**config.mk**
```make
export PLATFORM = asap7
export DESIGN_NAME = led_cube_frame_receiver
export DESIGN_NICKNAME = d
export VERILOG_FILES = /design/src/rtl/led_cube_frame_receiver.sv
export SDC_FILE = /design/constraint.sdc
export NUM_CORES = 1
export LEC_CHECK = 0
export BUFFER_PORTS_ARGS = -buffer_cell BUFx2_ASAP7_75t_R
export CORE_MARGIN = 1.5
export CORE_UTILIZATION = 50
export CORNER = TC
export CTS_CLUSTER_DIAMETER = 30
export DETAILED_ROUTE_END_ITERATION = 6
export HOLD_SLACK_MARGIN = 12.0
export PLACE_DENSITY = 0.78
export RECOVER_POWER = 50
export SETUP_SLACK_MARGIN = 5.0
export SLEW_MARGIN = 15
export SYNTH_ARGS = -nofsm -noshare
export SYNTH_HDL_FRONTEND = slang
export SYNTH_SLANG_ARGS = --single-unit
```
**constraint.sdc**
```tcl
# times in ps, capacitances in fF
create_clock -name clk -period 470 [get_ports clk]
set_input_delay 23.5 -clock clk [delete_from_list [all_inputs] [get_ports clk]]
set_output_delay 23.5 -clock clk [all_outputs]
set_load 5 [all_outputs]
```
**src/rtl/led_cube_frame_receiver.sv**
```systemverilog
// Frames the host byte stream (SOF, fixed payload, EOF) into a double-buffered frame store.
// Optional build macro LED_CUBE_FRAME_CHECKSUM_EN adds an XOR checksum byte between payload and EOF.
module led_cube_frame_receiver #(
  parameter int          FRAME_BYTES    = 64,
  parameter logic [7:0]  SOF_BYTE       = 8'h20,
  parameter logic [7:0]  SYNC_BYTE      = 8'h30,
  parameter logic [7:0]  EOF_BYTE       = 8'h30,
  parameter logic [3:0]  STREAM_MODE    = 4'h3,
  parameter int          TIMEOUT_CYCLES = 1024,
  localparam int         ADDR_W         = $clog2(FRAME_BYTES)
) (
  input  logic              clk,
  input  logic              rst_n,
  input  logic              readdatavalid,
  input  logic [7:0]        data_in,
  input  logic [3:0]        mode,
  input  logic [ADDR_W-1:0] rd_addr,
  output logic [7:0]        rd_data,
  output logic              stall_mode_change,
  output logic              new_data,
  output logic              frame_done,
  output logic              frame_err,
  output logic              frame_valid,
  output logic [15:0]       frame_count,
  output logic [7:0]        err_count
);

  localparam logic [2:0] IDLE    = 3'd0;
  localparam logic [2:0] HUNT    = 3'd1;
  localparam logic [2:0] PAYLOAD = 3'd2;
`ifdef LED_CUBE_FRAME_CHECKSUM_EN
  localparam logic [2:0] CHECK   = 3'd3;
`endif
  localparam logic [2:0] TAIL    = 3'd4;

  localparam int              TO_W     = (TIMEOUT_CYCLES > 1) ? $clog2(TIMEOUT_CYCLES + 1) : 1;
  localparam logic [TO_W-1:0] TO_LIMIT = TO_W'(TIMEOUT_CYCLES);
  localparam logic [ADDR_W-1:0] LAST_ADDR = ADDR_W'(FRAME_BYTES - 1);

  logic [2:0]        state_q, state_d;
  logic [ADDR_W-1:0] byte_cnt_q, byte_cnt_d;
  logic [TO_W-1:0]   to_cnt_q, to_cnt_d;
  logic              front_sel_q, front_sel_d;
  logic              frame_done_q, frame_done_d;
  logic              frame_err_q, frame_err_d;
  logic              frame_valid_q, frame_valid_d;
  logic [15:0]       frame_count_q, frame_count_d;
  logic [7:0]        err_count_q, err_count_d;
  logic [7:0]        rd_data_q, rd_data_d;
`ifdef LED_CUBE_FRAME_CHECKSUM_EN
  logic [7:0]        xor_q, xor_d;
`endif

  logic [7:0] mem_q [2][FRAME_BYTES];

  logic wr_en, commit, drop, in_body, mode_ok;
  logic [TO_W-1:0] to_inc;

  assign mode_ok = (mode == STREAM_MODE);
  assign to_inc  = to_cnt_q + TO_W'(1);

`ifdef LED_CUBE_FRAME_CHECKSUM_EN
  assign in_body = (state_q == PAYLOAD) || (state_q == CHECK) || (state_q == TAIL);
`else
  assign in_body = (state_q == PAYLOAD) || (state_q == TAIL);
`endif

  always_comb begin
    state_d    = state_q;
    byte_cnt_d = byte_cnt_q;
    to_cnt_d   = to_cnt_q;
    wr_en      = 1'b0;
    commit     = 1'b0;
    drop       = 1'b0;
`ifdef LED_CUBE_FRAME_CHECKSUM_EN
    xor_d      = xor_q;
`endif
    if (!mode_ok) begin
      // Leaving stream mode silently abandons whatever is in the back buffer.
      state_d    = IDLE;
      byte_cnt_d = '0;
      to_cnt_d   = '0;
    end else begin
      case (state_q)
        IDLE: state_d = HUNT;
        HUNT: begin
          // A SOF that equals the sync filler could never delimit a frame, so it is never honoured.
          if (readdatavalid && data_in == SOF_BYTE && SOF_BYTE != SYNC_BYTE) begin
            state_d    = PAYLOAD;
            byte_cnt_d = '0;
            to_cnt_d   = '0;
`ifdef LED_CUBE_FRAME_CHECKSUM_EN
            xor_d      = '0;
`endif
          end
        end
        PAYLOAD: begin
          if (readdatavalid) begin
            wr_en = 1'b1;
`ifdef LED_CUBE_FRAME_CHECKSUM_EN
            xor_d = xor_q ^ data_in;
`endif
            if (byte_cnt_q == LAST_ADDR) begin
              byte_cnt_d = '0;
`ifdef LED_CUBE_FRAME_CHECKSUM_EN
              state_d    = CHECK;
`else
              state_d    = TAIL;
`endif
            end else begin
              byte_cnt_d = byte_cnt_q + ADDR_W'(1);
            end
          end
        end
`ifdef LED_CUBE_FRAME_CHECKSUM_EN
        CHECK: begin
          if (readdatavalid) begin
            if (data_in == xor_q) state_d = TAIL;
            else                  drop    = 1'b1;
          end
        end
`endif
        TAIL: begin
          if (readdatavalid) begin
            if (data_in == EOF_BYTE) commit = 1'b1;
            else                     drop   = 1'b1;
          end
        end
        default: state_d = IDLE;
      endcase

      if (in_body) begin
        if (readdatavalid)                                 to_cnt_d = '0;
        else if (TIMEOUT_CYCLES != 0 && to_inc == TO_LIMIT) drop     = 1'b1;
        else                                               to_cnt_d = to_inc;
      end

      if (commit || drop) begin
        state_d    = HUNT;
        byte_cnt_d = '0;
        to_cnt_d   = '0;
      end
    end
  end

  always_comb begin
    front_sel_d   = commit ? ~front_sel_q : front_sel_q;
    frame_done_d  = commit;
    frame_err_d   = drop;
    frame_valid_d = frame_valid_q | commit;
    frame_count_d = commit ? frame_count_q + 16'd1 : frame_count_q;
    err_count_d   = (drop && err_count_q != 8'hFF) ? err_count_q + 8'd1 : err_count_q;
    rd_data_d     = mem_q[front_sel_q][rd_addr];
  end

  always_ff @(posedge clk) begin
    if (!rst_n) begin
      state_q       <= IDLE;
      byte_cnt_q    <= '0;
      to_cnt_q      <= '0;
      front_sel_q   <= 1'b0;
      frame_done_q  <= 1'b0;
      frame_err_q   <= 1'b0;
      frame_valid_q <= 1'b0;
      frame_count_q <= '0;
      err_count_q   <= '0;
      rd_data_q     <= '0;
`ifdef LED_CUBE_FRAME_CHECKSUM_EN
      xor_q         <= '0;
`endif
    end else begin
      state_q       <= state_d;
      byte_cnt_q    <= byte_cnt_d;
      to_cnt_q      <= to_cnt_d;
      front_sel_q   <= front_sel_d;
      frame_done_q  <= frame_done_d;
      frame_err_q   <= frame_err_d;
      frame_valid_q <= frame_valid_d;
      frame_count_q <= frame_count_d;
      err_count_q   <= err_count_d;
      rd_data_q     <= rd_data_d;
`ifdef LED_CUBE_FRAME_CHECKSUM_EN
      xor_q         <= xor_d;
`endif
    end
  end

  // Payload always lands in the buffer the scanner is not reading.
  always_ff @(posedge clk) begin
    if (wr_en) mem_q[~front_sel_q][byte_cnt_q] <= data_in;
  end

  assign rd_data           = rd_data_q;
  assign stall_mode_change = in_body;
  assign new_data          = readdatavalid && (state_q == PAYLOAD);
  assign frame_done        = frame_done_q;
  assign frame_err         = frame_err_q;
  assign frame_valid       = frame_valid_q;
  assign frame_count       = frame_count_q;
  assign err_count         = err_count_q;

endmodule

```
**asap7_excerpts/config.mk**
```make
# From asap7/config.mk (excerpt)
# A value set with ?= is a default, which the design's own settings replace.
export DONT_USE_CELLS          = *x1p*_ASAP7* *xp*_ASAP7*
export DONT_USE_CELLS          += SDF* ICG*
export MIN_ROUTING_LAYER       ?= M2
export MIN_CLK_ROUTING_LAYER   ?= M4
export MAX_ROUTING_LAYER       ?= M7
```
**asap7_excerpts/tech.lef**
```lef
# From asap7/lef/asap7_tech_1x_201209.lef (excerpt)
LAYER M1
  TYPE ROUTING ;
  DIRECTION VERTICAL ;
  PITCH 0.036 ;
  WIDTH 0.018 ;
END M1
LAYER M2
  TYPE ROUTING ;
  DIRECTION HORIZONTAL ;
  WIDTH 0.018 ;
  PITCH 0.045 0.036 ;
END M2
LAYER M3
  TYPE ROUTING ;
  DIRECTION VERTICAL ;
  PITCH 0.036 ;
  WIDTH 0.018 ;
END M3
LAYER M4
  TYPE ROUTING ;
  DIRECTION HORIZONTAL ;
  PITCH 0.048 ;
  WIDTH 0.024 ;
END M4
LAYER M5
  TYPE ROUTING ;
  DIRECTION VERTICAL ;
  PITCH 0.048 ;
  WIDTH 0.024 ;
END M5
LAYER M6
  TYPE ROUTING ;
  DIRECTION HORIZONTAL ;
  PITCH 0.064 ;
  WIDTH 0.032 ;
END M6
LAYER M7
  TYPE ROUTING ;
  DIRECTION VERTICAL ;
  PITCH 0.064 ;
  WIDTH 0.032 ;
  TYPE ROUTING ;
  DIRECTION VERTICAL ;
END M7
# From asap7/lef/asap7sc7p5t_28_R_1x_220121a.lef (excerpt)
SITE asap7sc7p5t
  CLASS CORE ;
  SIZE 0.054 BY 0.270 ;
END asap7sc7p5t
```
**asap7_excerpts/setRC.tcl**
```tcl
# From asap7/setRC.tcl (excerpt)
# Resistance in kohm and capacitance in fF, per um of wire. Final timing uses extracted values instead.
set_layer_rc -layer M2 -resistance 4.62311E-02 -capacitance 1.84542E-01
set_layer_rc -layer M3 -resistance 3.63251E-02 -capacitance 1.53955E-01
set_layer_rc -layer M4 -resistance 2.03083E-02 -capacitance 1.89434E-01
set_layer_rc -layer M5 -resistance 1.93005E-02 -capacitance 1.71593E-01
set_layer_rc -layer M6 -resistance 1.18619E-02 -capacitance 1.76146E-01
set_layer_rc -layer M7 -resistance 1.25311E-02 -capacitance 1.47030E-01
set_wire_rc -signal -resistance 3.23151E-02 -capacitance 1.73323E-01
set_wire_rc -clock -resistance 5.13971E-02 -capacitance 1.44549E-01
```
**asap7_excerpts/cells.lib**
```liberty
/* Excerpt of the cell library that the flow read, with its values unchanged. It holds, for a
   selection of cell families, the type with the most instances after synthesis (run 1). Some cells
   of the worst setup path after synthesis (run 1) are included. Some of that path's arcs have their
   delay table, in full. The other tables are samples, cut to their first index points. Units and
   nominal conditions, the same in each file, are given once. Everything else is left out. */
/* asap7/lib/NLDM/asap7sc7p5t_INVBUF_RVT_TT_nldm_220122.lib.gz */
library (asap7sc7p5t_INVBUF_RVT_TT_nldm_211120) {
  delay_model : table_lookup;
  capacitive_load_unit (1,ff);
  leakage_power_unit : "1pW";
  time_unit : "1ps";
  voltage_unit : "1V";
  nom_temperature : 25;
  nom_voltage : 0.7;
  operating_conditions (PVT_0P7V_25C) {
    process : 1;
    temperature : 25;
    voltage : 0.7;
  }
  cell (BUFx2_ASAP7_75t_R) {
    area : 0.0729;
    leakage_power () {
      value : 136.426;
    }
    pin (Y) {
      direction : output;
      function : "A";
      max_capacitance : 92.16;
    }
    pin (A) {
      direction : input;
      capacitance : 0.534279;
      rise_capacitance : 0.534279;
      fall_capacitance : 0.53423;
    }
  }
  cell (INVx1_ASAP7_75t_R) {
    area : 0.04374;
    leakage_power () {
      value : 51.1588;
    }
    pin (Y) {
      direction : output;
      function : "!A";
      max_capacitance : 46.08;
    }
    pin (A) {
      direction : input;
      capacitance : 0.619928;
      rise_capacitance : 0.619928;
      fall_capacitance : 0.619647;
    }
  }
}
/* asap7/lib/NLDM/asap7sc7p5t_OA_RVT_TT_nldm_211120.lib.gz */
library (asap7sc7p5t_OA_RVT_TT_nldm_211120) {
  cell (OA21x2_ASAP7_75t_R) {
    area : 0.10206;
    leakage_power () {
      value : 177.822;
    }
    pin (Y) {
      direction : output;
      function : "(A1 * B) + (A2 * B)";
      max_capacitance : 92.16;
    }
    pin (A1) {
      direction : input;
      capacitance : 0.554684;
      rise_capacitance : 0.547145;
      fall_capacitance : 0.554684;
    }
    pin (A2) {
      direction : input;
      capacitance : 0.584891;
      rise_capacitance : 0.583924;
      fall_capacitance : 0.584891;
    }
    pin (B) {
      direction : input;
      capacitance : 0.572654;
      rise_capacitance : 0.572654;
      fall_capacitance : 0.565111;
    }
  }
}
/* asap7/lib/NLDM/asap7sc7p5t_SEQ_RVT_TT_nldm_220123.lib */
library (asap7sc7p5t_SEQ_RVT_TT_nldm_220123) {
  power_lut_template (passive_power_template_7x1) {
    variable_1 : input_transition_time;
  }
  cell (DFFHQNx1_ASAP7_75t_R) {
    area : 0.2916;
    leakage_power () {
      value : 229.737;
    }
    pin (QN) {
      direction : output;
      function : "IQN";
      max_capacitance : 46.08;
    }
    pin (CLK) {
      direction : input;
      capacitance : 0.474736;
      rise_capacitance : 0.474467;
      fall_capacitance : 0.474736;
      internal_power () {
        when : "(!D * !QN)";
        fall_power (passive_power_template_7x1) {
          index_1 ("5, 10");
          values ( \
            "0.573837, 0.570405" \
          );
        }
      }
    }
    pin (D) {
      direction : input;
      capacitance : 0.558822;
      rise_capacitance : 0.558822;
      fall_capacitance : 0.555706;
    }
    ff (IQN,IQNN) {
      clocked_on : "CLK";
      next_state : "!D";
    }
  }
}
/* asap7/lib/NLDM/asap7sc7p5t_SIMPLE_RVT_TT_nldm_211120.lib.gz */
library (asap7sc7p5t_SIMPLE_RVT_TT_nldm_211120) {
  lu_table_template (delay_template_7x7_x1) {
    variable_1 : input_net_transition;
    variable_2 : total_output_net_capacitance;
  }
  cell (NAND2x1_ASAP7_75t_R) {
    area : 0.08748;
    leakage_power () {
      value : 91.2355;
    }
    pin (Y) {
      direction : output;
      function : "(!A) + (!B)";
      max_capacitance : 46.08;
      timing () {
        related_pin : "B";
        timing_sense : negative_unate;
        timing_type : combinational;
        cell_rise (delay_template_7x7_x1) {
          index_1 ("5, 10, 20, 40, 80, 160, 320");
          index_2 ("0.72, 1.44, 2.88, 5.76, 11.52, 23.04, 46.08");
          values ( \
            "8.419, 11.4826, 17.3441, 28.825, 51.5979, 97.0323, 187.847", \
            "10.162, 13.1686, 19.0423, 30.5922, 53.3917, 98.8044, 189.635", \
            "13.3084, 16.7799, 22.6515, 34.1504, 57.0868, 102.469, 193.251", \
            "17.7759, 22.5123, 29.8862, 41.8162, 64.6018, 110.272, 200.694", \
            "24.1527, 30.6965, 40.686, 55.8825, 79.3889, 124.63, 215.237", \
            "33.4962, 42.2914, 56.0224, 77.1194, 108.249, 155.287, 246.146", \
            "47.5216, 58.9688, 78.0247, 106.629, 149.89, 212.137, 307.112" \
          );
        }
      }
    }
    pin (A) {
      direction : input;
      capacitance : 0.990183;
      rise_capacitance : 0.990183;
      fall_capacitance : 0.953971;
    }
    pin (B) {
      direction : input;
      capacitance : 0.990331;
      rise_capacitance : 0.988843;
      fall_capacitance : 0.990331;
    }
  }
  cell (OR2x2_ASAP7_75t_R) {
    area : 0.08748;
    pin (Y) {
      direction : output;
      function : "(A) + (B)";
      max_capacitance : 92.16;
      timing () {
        related_pin : "B";
        timing_sense : positive_unate;
        timing_type : combinational;
        cell_fall (delay_template_7x7_x1) {
          index_1 ("5, 10, 20, 40, 80, 160, 320");
          index_2 ("1.44, 2.88, 5.76, 11.52, 23.04, 46.08, 92.16");
          values ( \
            "22.7402, 26.1801, 31.8515, 41.8772, 60.9155, 98.477, 173.418", \
            "24.0987, 27.5225, 33.2169, 43.2571, 62.3079, 99.8879, 174.817", \
            "27.3217, 30.7461, 36.4453, 46.491, 65.5452, 103.114, 178.033", \
            "33.2661, 36.7419, 42.4701, 52.54, 71.5134, 109.112, 184.046", \
            "41.655, 45.286, 51.1951, 61.4608, 80.6826, 118.15, 193.069", \
            "53.1033, 57.0376, 63.2255, 73.6393, 92.5639, 130.781, 205.428", \
            "68.0405, 72.4828, 79.3239, 90.0236, 109.318, 146.76, 221.716" \
          );
        }
      }
    }
    pin (A) {
      direction : input;
      capacitance : 0.506717;
      rise_capacitance : 0.495458;
      fall_capacitance : 0.506717;
    }
    pin (B) {
      direction : input;
      capacitance : 0.520764;
      rise_capacitance : 0.520764;
      fall_capacitance : 0.519559;
    }
  }
}
```
Cells and area after synthesis (run 1), for the excerpt's cell types
cells by type
  cell type                      number  total area (sq um)
  NAND2x1                        1194    104.451
  DFFHQNx1                       1081    315.220
  OA21x2                         869     88.690
  BUFx2                          406     29.597
  INVx1                          383     16.752
  OR2x2                          143     12.510
  types not in the excerpt (30)  1731    194.789
  all cells                      5807    762.009

Worst setup path after synthesis (run 1), arc by arc
OpenSTA, ideal clock, no wires.

launch
  kind = reg-to-reg
  launch clock arrival = 0.0 ps

arcs
  cell type  arc        edge in and out  input slew (ps)  load capacitance (fF)  arc delay (ps)  arrival at the output (ps)
  DFFHQNx1   CLK to QN  rise to rise     0.0              3.50                   60.8            60.8
  INVx1      A to Y     rise to fall     42.2             1.70                   19.4            80.2
  OR4x1      A to Y     fall to fall     21.4             2.14                   42.5            122.8
  BUFx6f     A to Y     fall to fall     23.9             8.46                   26.4            149.2
  OR5x1      D to Y     fall to fall     14.6             4.24                   64.2            213.4
  BUFx6f     A to Y     fall to fall     40.3             5.17                   29.2            242.6
  OR2x2      B to Y     fall to fall     11.7             1.20                   24.1            266.6
  BUFx6f     A to Y     fall to fall     10.5             7.14                   21.0            287.7
  BUFx6f     A to Y     fall to fall     12.8             6.66                   21.5            309.2
  NAND2x1    B to Y     fall to rise     12.3             0.57                   10.2            319.4
  OA21x2     B to Y     rise to rise     16.8             0.56                   22.2            341.7

end of the path
  data arrival time = 341.7 ps
  data required time = 452.0 ps
  setup slack = 110.4 ps

==> results of run 1 <==
## worst max-delay path, delay by kind of cell, from the launching register on
family	cells	cell delay (ps)
simple gates	1	57
buf+inv	1	41
compound gates	4	190
flops	1	90
## metrics by stage
step           hold WS (ps)    util  instance area [sq um]
3_5_place_dp          54.97  0.4893                  741.7
5_1_grt               14.85  0.5076                  769.4
4_1_cts               12.64  0.5081                  770.2
3_3_place_gp          53.83  0.4893                  741.7
2_1_floorplan         42.52       -                  762.0
6_report              22.17  0.5076                  769.4
## routing by layer
layer | part of all wire | global-route usage | vias to the layer above
M1 | - | - | 18920
M2 | 0.38 | 0.2632 | 27840
M3 | 0.47 | 0.2085 | 3180
M4 | 0.12 | 0.02881 | 219
M5 | 0.019 | 0.01585 | 6
M6 | 0.00087 | 0.0006297 | 0
M7 | 0 | 0 | -
## sequential cells by signal (all words and copies together), names as in the netlist, named ones only
name and count:
rd_data 8, frame_err 1, frame_valid 1, mem_q 1024
byte_cnt_q 6, frame_done 1, frame_count 16, state_q 3
front_sel_q 1, err_count 8, to_cnt_q 11
## power by group through the flow
| stage | sequential, W | combinational [W] | clock [W] |
|---|---|---|---|
| 3_5_place_dp | 0.00284 | 0.000297 | 0 |
| 2_1_floorplan | 0.00284 | 0.000243 | 0 |
| 5_1_grt | 0.00274 | 0.000317 | 0.00210 |
| 6_report | 0.00274 | 0.000308 | 0.00202 |
| 4_1_cts | 0.00275 | 0.000305 | 0.00202 |
| 3_3_place_gp | 0.00284 | 0.000296 | 0 |
## cell type report
cell class | count | area, sq um | share of cell area
flip-flops and latches | 1081 | 315.2 | 0.4097
clock inverters | 17 | 1.793 | 0.002331
repair buffers | 208 | 19.20 | 0.02496
inverters | 386 | 17.10 | 0.02223
well taps | 361 | 10.53 | 0.01368
multi-input cells | 3787 | 382.5 | 0.4972
clock buffers | 85 | 22.98 | 0.02987
## worst paths after layout
| kind | startpoint | endpoint | slack, ps | cells after the start |
|---|---|---|---|---|
| setup / recovery | flop | rd_data[6]$_SDFF_PN0_ | -5 | 6 |
| hold / removal | data_in[5] | mem_q[0][173]$_DFFE_PP_ | 22 | 6 |
| setup reg to reg | flop | rd_data[6]$_SDFF_PN0_ | -5 | 6 |
| hold reg to reg | frame_valid$_SDFF_PN0_ | frame_valid$_SDFF_PN0_ | 55 | 1 |
## synth_stat cells (23+ instances only)
cell and count:
AND2x2_ASAP7_75t_R 152, AO221x1_ASAP7_75t_R 32, NAND2x2_ASAP7_75t_R 24, OAI21x1_ASAP7_75t_R 136, AND3x1_ASAP7_75t_R 221, OA21x2_ASAP7_75t_R 869, OR2x2_ASAP7_75t_R 143, BUFx2_ASAP7_75t_R 406
OA211x2_ASAP7_75t_R 324, OA221x2_ASAP7_75t_R 81, OR3x1_ASAP7_75t_R 23, BUFx3_ASAP7_75t_R 98, DFFHQNx1_ASAP7_75t_R 1081, INVx1_ASAP7_75t_R 383, OR4x1_ASAP7_75t_R 54, NAND2x1_ASAP7_75t_R 1194
NOR2x1_ASAP7_75t_R 44, AOI221x1_ASAP7_75t_R 33, AO21x1_ASAP7_75t_R 374, BUFx6f_ASAP7_75t_R 33
## timing repair
action,CTS,global route
setup endpoints to repair,0,1
hold buffers,51,0
hold endpoints to repair,292,0
## logic make-up after synthesis
| group | count (synthesis) |
|---|---|
| compound gates | 1889 |
| buf+inv | 939 |
| simple gates | 1884 |
| xor+xnor | 14 |
| flops | 1081 |
==> flow_metrics.env, run 1 <==
export IMPL_cts_buffer_depth=3
export IMPL_track_usage=0.1060
export IMPL_cts_sinks=1081
export IMPL_fillers=7015
export IMPL_grt_setup_unrepaired="false"
export IMPL_synth_async_sr_flop_share=0
export IMPL_power_share_switching=0.2287
export IMPL_kind_of_end_point_of_the_critical_path="flop"
export IMPL_globalRouteOverflowTotal=0
export IMPL_detail_route_wl_per_cell_um=2.727
export IMPL_achievable_frequency_mhz=2105
export IMPL_drt_pass1_iterations=6
export IMPL_post_synth_and_or_nand_nor_area_fraction=0.2212
export IMPL_yosysTopAreaCell="DFFHQNx1_ASAP7_75t_R"
export IMPL_ant_nets=0
export IMPL_rows=144
export IMPL_stdcell_count=5925
export IMPL_detailedPlacementHpwl_um=9995
export IMPL_coreArea_sq_um=1516
export IMPL_worstPathCellList="BUFx6f > OA211x2 > OAI21x1 > AOI221x1 > OR4x1 > AO222x2"
export IMPL_slew_headroom=0.1389
export IMPL_route_vias_total=50160
export IMPL_flow_area_growth_from_synthesis_pct=0.9663
export IMPL_mappedNetlistArea_sq_um=762.0
export IMPL_clock_power_share=0.398
export IMPL_worst_slew_pin_slew_ps=275.6
export IMPL_max_cap_violations=0
export IMPL_final_min_clock_period_ps=475.0
export IMPL_drive_gt1_frac=0.3494
export IMPL_run_status="finished with violations"
export IMPL_m3_wirelength_um=7641
export IMPL_drc=0
export IMPL_final_common_cell="NAND2x1_ASAP7_75t_R"
export IMPL_worst_skew_pair_late_latency_ps=113
export IMPL_violations="negative setup slack"
export IMPL_post_place_cells=5772
export IMPL_yosysSeqAreaShare=0.4137
export IMPL_post_drt_via_cell_ratio=8.466
export IMPL_finalHoldViolations=0
export IMPL_leakagePower_nw=787.1
export IMPL_io_pins=58
export IMPL_critical_path_peak_fanout=105
export IMPL_floorplan_die_width_um=42.04
export IMPL_critical_path_max_stage_delay_ps=90
export IMPL_critPathArrivalTime_ps=574
export IMPL_m4_length_um=2014
export IMPL_initial_utilization=0.5027
export IMPL_setup_viol=2
export IMPL_portBuffers=57
export IMPL_synth_largest_type_area_fraction=0.4137
export IMPL_clk_transition_reported_paths_ps=18
export IMPL_antenna_cells=0
export IMPL_cp_data_required_time_ps=569
export IMPL_cts_made_buffers=57
export IMPL_pre_cts_ws_ps=49.08
export IMPL_timing_max_transition_violations_final=0
export IMPL_cts_htree_levels=2
export IMPL_power_per_cell_area_nw_per_um2=6592
export IMPL_power_total_w=0.005071
export IMPL_yosys_top_cells_area="DFFHQNx1_ASAP7_75t_R, NAND2x1_ASAP7_75t_R, OA21x2_ASAP7_75t_R"
export IMPL_criticalPathCategory="reg -> reg"
export IMPL_worstSetupStartpointType="flop"
export IMPL_timing_setup_tns_ps=-5.726
export IMPL_post_synth_cell_area_avg_sq_um=0.1312
export IMPL_synthXorXnorAreaFrac=0.002966
export IMPL_synth_adder_area_share=0
export IMPL_final_setup_skew_ps=13.13
export IMPL_die_area_sq_um=1767
export IMPL_synth_cells=5807
export IMPL_first_pass_grt_wire_length_um=24350
export IMPL_place_gp_congestion=0.5959
export IMPL_grt_start_max_net_pins=129
export IMPL_layout_cells_most_common_list="NAND2x1_ASAP7_75t_R, DFFHQNx1_ASAP7_75t_R, OA21x2_ASAP7_75t_R"
export IMPL_clk_root_buffer_cell="BUFx8_ASAP7_75t_R"
export IMPL_first_global_vias=43360
export IMPL_post_layout_net_count=5542
export IMPL_route_layer_m2_wl_um=6175
export IMPL_p_int_w=0.003911
export IMPL_ctsResizeCount=0
export IMPL_warnings_synthesis=1
export IMPL_ir_drop_v=0.004131
export IMPL_cts_tree="built"
export IMPL_routed_wl_um=16160
export IMPL_timing_hold_worst_class="in -> reg"
export IMPL_worst_path_max_delay_cell="DFFHQNx3_ASAP7_75t_R"
export IMPL_cts_repair_timing_setup_buffer_count=0
export IMPL_synth_comb_area_leader="compound AO/OA/AOI/OAI gates"
export IMPL_detail_route_iter0_violations=1245
export IMPL_pwr_share_seq=0.541
export IMPL_final_worst_setup_slack_ps=-5.045
export IMPL_synth_compound_area_share=0.2787
export IMPL_comb_power_share=0.061
export IMPL_post_route_period_util=1.011
export IMPL_synth_distinct_cells=36
export IMPL_synth_fp_nets=5828
export IMPL_switchingPower_w=0.001160
export IMPL_synth_main_ff_cell="DFFHQNx1_ASAP7_75t_R"
export IMPL_ys_ff_latch=1081
export IMPL_vert_die_dim_um=42.04
No activity file was read; power rests on OpenSTA's default activity.
==> run 2: changes to the inputs <==
Clock period 470 ps to 598 ps, I/O delays scaled along.
==> flow_metrics.env, run 2 (synthesized netlist as in run 1, its figures left out) <==
export IMPL_slew_headroom=0.08714
export IMPL_final_worst_setup_slack_ps=53.96
export IMPL_run_status="finished clean"
export IMPL_power_per_cell_area_nw_per_um2=5178
export IMPL_grt_setup_unrepaired="false"
export IMPL_route_vias_total=50000
export IMPL_first_pass_grt_wire_length_um=24070
export IMPL_dpl_cell_area_sq_um=737.4
export IMPL_cts_buffer_depth=3
export IMPL_antenna_cells=0
export IMPL_ant_nets=0
export IMPL_coreArea_sq_um=1516
export IMPL_final_setup_skew_ps=15.95
export IMPL_post_drt_via_cell_ratio=8.503
export IMPL_rows=144
export IMPL_detail_route_iter0_violations=1272
export IMPL_cts_htree_levels=2
export IMPL_largest_register="mem_q"
export IMPL_routed_wl_um=15980
export IMPL_portBuffers=57
export IMPL_drive_gt1_frac=0.3446
export IMPL_flow_area_growth_from_synthesis_pct=0.5644
export IMPL_max_cap_violations=0
export IMPL_pre_cts_ws_ps=131.7
export IMPL_largest_reg_flops=1024
export IMPL_cp_data_required_time_ps=700
export IMPL_fillers=7014
export IMPL_globalRouteOverflowTotal=0
export IMPL_leakagePower_nw=781.7
export IMPL_setup_viol=0
export IMPL_cts_sinks=1081
export IMPL_detail_route_wl_per_cell_um=2.717
export IMPL_final_common_cell="NAND2x1_ASAP7_75t_R"
export IMPL_m4_length_um=1944
export IMPL_clk_root_buffer_cell="BUFx8_ASAP7_75t_R"
export IMPL_critical_path_peak_fanout=117
export IMPL_final_min_clock_period_ps=544.0
export IMPL_critPathArrivalTime_ps=646
export IMPL_drt_pass1_iterations=4
export IMPL_cts_made_buffers=57
export IMPL_achievable_frequency_mhz=1838
export IMPL_worst_skew_pair_late_latency_ps=116
export IMPL_floorplan_die_width_um=42.04
export IMPL_final_cell_area_sq_um=766.3
export IMPL_ctsResizeCount=0
export IMPL_timing_setup_tns_ps=0
export IMPL_io_pins=58
export IMPL_place_gp_congestion=0.5846
export IMPL_post_place_cells=5726
export IMPL_detailedPlacementHpwl_um=9752
export IMPL_worst_slew_pin_slew_ps=292.1
export IMPL_drc=0
export IMPL_die_area_sq_um=1767
export IMPL_route_layer_m2_wl_um=6280
export IMPL_track_usage=0.1049
export IMPL_timing_max_transition_violations_final=0
export IMPL_first_global_vias=42410
export IMPL_timing_hold_worst_class="in -> reg"
export IMPL_cts_tree="built"
export IMPL_criticalPathCategory="reg -> reg"
export IMPL_worstSetupStartpointType="flop"
export IMPL_stdcell_count=5880
export IMPL_post_layout_net_count=5493
export IMPL_vert_die_dim_um=42.04
export IMPL_cts_repair_timing_setup_buffer_count=0
export IMPL_layout_cells_most_common_list="NAND2x1_ASAP7_75t_R, DFFHQNx1_ASAP7_75t_R, OA21x2_ASAP7_75t_R"
export IMPL_finalHoldViolations=0
export IMPL_clk_transition_reported_paths_ps=19
export IMPL_power_total_w=0.003968
export IMPL_initial_utilization=0.5027
export IMPL_kind_of_end_point_of_the_critical_path="flop"
export IMPL_post_route_period_util=0.9098
export IMPL_ir_drop_v=0.003332
export IMPL_grt_start_max_net_pins=188
export IMPL_m3_wirelength_um=7526
==> run 2: cell count changes in the layout (fill, tap and decap cells not counted), sizes merged <==
| cell | delta |
|---|---|
| CKINVDC | +1 |
| INV | -1 |
| BUF | -45 |
==> run 2: worst paths after layout <==
check / start / end / slack, ps / cells after the start
setup / recovery: flop / rd_data[6]$_SDFF_PN0_ / 54 / 8
setup reg to reg: flop / rd_data[6]$_SDFF_PN0_ / 54 / 8
hold / removal: data_in[2] / mem_q[1][474]$_DFFE_PP_ / 25 / 6
hold reg to reg: frame_valid$_SDFF_PN0_ / frame_valid$_SDFF_PN0_ / 55 / 1
==> run 2: metal layers <==
metal  vias up  part of all wire  global-route usage
M4         166              0.12             0.02406
M3        3131              0.47              0.2045
M6           0                 0                   0
M2       27880              0.39              0.2710
M7           -                 0                   0
M5           0             0.014             0.01173
M1       18820                 -                   -
==> run 2: timing repair <==
item,CTS,global route
setup endpoints to repair,0,0
hold buffers,44,1
hold endpoints to repair,352,1
==> run 2: critical path, cell delays in order (launching register included) <==
cell and delay (ps):
DFFHQNx3_ASAP7_75t_R 111, BUFx24_ASAP7_75t_R 55, BUFx24_ASAP7_75t_R 47, OA211x2_ASAP7_75t_R 76
OA21x2_ASAP7_75t_R 30, OR4x1_ASAP7_75t_R 41, AO31x2_ASAP7_75t_R 23, AO222x2_ASAP7_75t_R 42
BUFx2_ASAP7_75t_R 20
==> run 2: area by class of cell <==
type | count | area, sq um | area share
clock buffer | 89 | 22.66 | 0.02957
clock inverter | 17 | 2.143 | 0.002797
inverter | 386 | 17.03 | 0.02222
multi-input combinational | 3787 | 382.8 | 0.4996
sequential | 1081 | 315.2 | 0.4114
tap | 361 | 10.53 | 0.01374
timing repair buffer | 159 | 15.89 | 0.02074
==> run 2: through the flow <==
step                  util  hold slack, ps
floorplan                -           48.92
global placement    0.4865           54.85
detailed placement  0.4865           54.43
CTS                 0.5049           12.61
global route        0.5055           13.75
finish              0.5055           24.81
==> run 2: where the power goes <==
part | leakage (nW) | switching [W] | internal, W
clock | 37.1 | 0.000766 | 0.000807
sequential | 231 | 0.00000903 | 0.00215
combinational | 513 | 0.000136 | 0.000101
==> run 3: changes to the inputs <==
Settings changed: CORE_MARGIN 1.5 to 1, CORE_UTILIZATION 50 to 29, PLACE_DENSITY 0.78 to 0.55.
==> flow_metrics.env, run 3 (synthesized netlist as in run 1, its figures left out) <==
export IMPL_place_gp_congestion=0.5720
export IMPL_track_usage=0.07495
export IMPL_route_layer_m2_wl_um=8237
export IMPL_largest_register="mem_q"
export IMPL_dpl_cell_area_sq_um=745.0
export IMPL_top_layer="M6"
export IMPL_kind_of_end_point_of_the_critical_path="flop"
export IMPL_io_pins=58
export IMPL_ant_nets=0
export IMPL_ff2ff_setup_slack_ps=67
export IMPL_post_layout_net_count=5518
export IMPL_first_global_vias=42510
export IMPL_m4_length_um=1307
export IMPL_globalRouteOverflowTotal=0
export IMPL_critical_path_peak_fanout=30
export IMPL_cts_tree="built"
export IMPL_drt_pass1_iterations=5
export IMPL_grt_start_max_net_pins=124
export IMPL_clk_root_buffer_cell="BUFx16f_ASAP7_75t_R"
export IMPL_largest_reg_flops=1024
export IMPL_cts_made_buffers=60
export IMPL_critPathArrivalTime_ps=611
export IMPL_critical_path_reg2reg_startpoint="state_q[0]$_SDFFE_PN0P_"
export IMPL_clk_transition_reported_paths_ps=18
export IMPL_power_total_w=0.004385
export IMPL_slew_headroom=0.1678
export IMPL_cts_repair_timing_setup_buffer_count=0
export IMPL_worstSetupStartpointType="flop"
export IMPL_achievable_frequency_mhz=1883
export IMPL_setup_viol=0
export IMPL_ir_drop_v=0.003813
export IMPL_grt_setup_unrepaired="false"
export IMPL_antenna_cells=0
export IMPL_portBuffers=57
export IMPL_floorplan_die_width_um=53.26
export IMPL_timing_hold_worst_class="in -> reg"
export IMPL_final_min_clock_period_ps=531.1
export IMPL_vert_die_dim_um=53.26
export IMPL_detailedPlacementHpwl_um=11330
export IMPL_rows=189
export IMPL_timing_setup_tns_ps=0
export IMPL_run_status="finished clean"
export IMPL_final_cell_area_sq_um=783.3
export IMPL_power_per_cell_area_nw_per_um2=5597
export IMPL_detail_route_iter0_violations=1174
export IMPL_route_vias_total=50100
export IMPL_worst_r2r_path_depth=8
export IMPL_coreArea_sq_um=2612
export IMPL_utilization=0.2999
export IMPL_cp_endpoint="mem_q[0][328]$_DFFE_PP_"
export IMPL_drc=0
export IMPL_cts_htree_levels=2
export IMPL_final_common_cell="NAND2x1_ASAP7_75t_R"
export IMPL_post_route_period_util=0.8881
export IMPL_leakagePower_nw=799.7
export IMPL_first_pass_grt_wire_length_um=26660
export IMPL_routed_wl_um=18380
export IMPL_drive_gt1_frac=0.3467
export IMPL_cp_data_required_time_ps=678
export IMPL_timing_max_transition_violations_final=0
export IMPL_final_setup_skew_ps=11.89
export IMPL_post_drt_via_cell_ratio=8.191
export IMPL_max_cap_violations=0
export IMPL_worst_skew_pair_late_latency_ps=100
export IMPL_criticalPathCategory="reg -> reg"
export IMPL_regToRegEndpoint="mem_q[0][328]$_DFFE_PP_"
export IMPL_cts_sinks=1081
export IMPL_m3_wirelength_um=8515
export IMPL_hold_ws_ps=27.00
export IMPL_cts_buffer_depth=3
export IMPL_layout_cells_most_common_list="NAND2x1_ASAP7_75t_R, DFFHQNx1_ASAP7_75t_R, OA21x2_ASAP7_75t_R"
export IMPL_timing_critical_path_from="state_q[0]$_SDFFE_PN0P_"
export IMPL_finalHoldViolations=0
export IMPL_detail_route_wl_per_cell_um=3.006
export IMPL_initial_utilization=0.2917
export IMPL_flow_area_growth_from_synthesis_pct=2.796
export IMPL_worst_slew_pin_slew_ps=266.3
export IMPL_die_area_sq_um=2837
-- run 3: worst min-delay path by stage --
stage	from	end	slack, ps	cells past startpoint
global placement	frame_valid$_SDFF_PN0_	frame_valid$_SDFF_PN0_	54	1
global route	data_in[4]	frame_done$_SDFF_PN0_	22	5
finish	data_in[3]	mem_q[0][11]$_DFFE_PP_	27	3
CTS	mode[1]	frame_done$_SDFF_PN0_	12	4
detailed placement	frame_valid$_SDFF_PN0_	frame_valid$_SDFF_PN0_	54	1
floorplan	rst_n	frame_valid$_SDFF_PN0_	49	2
-- run 3: report_power, final --
part / leakage (nW) / switching (W) / internal, W / total, W
logic: 517 / 0.000145 / 0.000104 / 0.000249
registers: 231 / 0.00000933 / 0.00215 / 0.00216
clock network: 51.9 / 0.000804 / 0.00117 / 0.00197
total: 800 / 0.000958 / 0.00343 / 0.00438
-- run 3: metal layers --
layer	track usage	vias to the layer above
M1	-	18880
M3	0.1453	2281
M2	0.1967	28760
M5	0.01039	3
M6	0	0
M4	0.01265	175
M7	0	-
-- run 3: cell type report --
type,count,area [sq um]
clock buffer,98,31.45
clock inverter,14,2.347
fill,11200,1829
inverter,386,17.04
multi-input combinational,3787,382.3
sequential,1081,315.2
tap,569,16.59
timing repair buffer,181,18.28
-- run 3: repair_timing --
item	4_1_cts	5_1_grt
hold buffers	38	1
resized for setup	0	0
endpoints found under the hold margin	239	4
-- run 3: critical path: stages (launching register included) --
cell and delay, ps:
DFFHQNx1_ASAP7_75t_R 69, INVx1_ASAP7_75t_R 24, OR4x1_ASAP7_75t_R 70, INVx1_ASAP7_75t_R 60
AND5x1_ASAP7_75t_R 73, BUFx2_ASAP7_75t_R 84, NAND2x2_ASAP7_75t_R 59, NAND2x1_ASAP7_75t_R 24
OA21x2_ASAP7_75t_R 24
-- run 3: stage by stage --
step / cells / worst slack [ps]
after floorplan: 5807 / 238.4
after detailed placement: 5958 / 137.9
after CTS: 6108 / 123.3
final: 6116 / 66.91
after global placement: 5958 / 137.4
after global routing: 6116 / 55.15
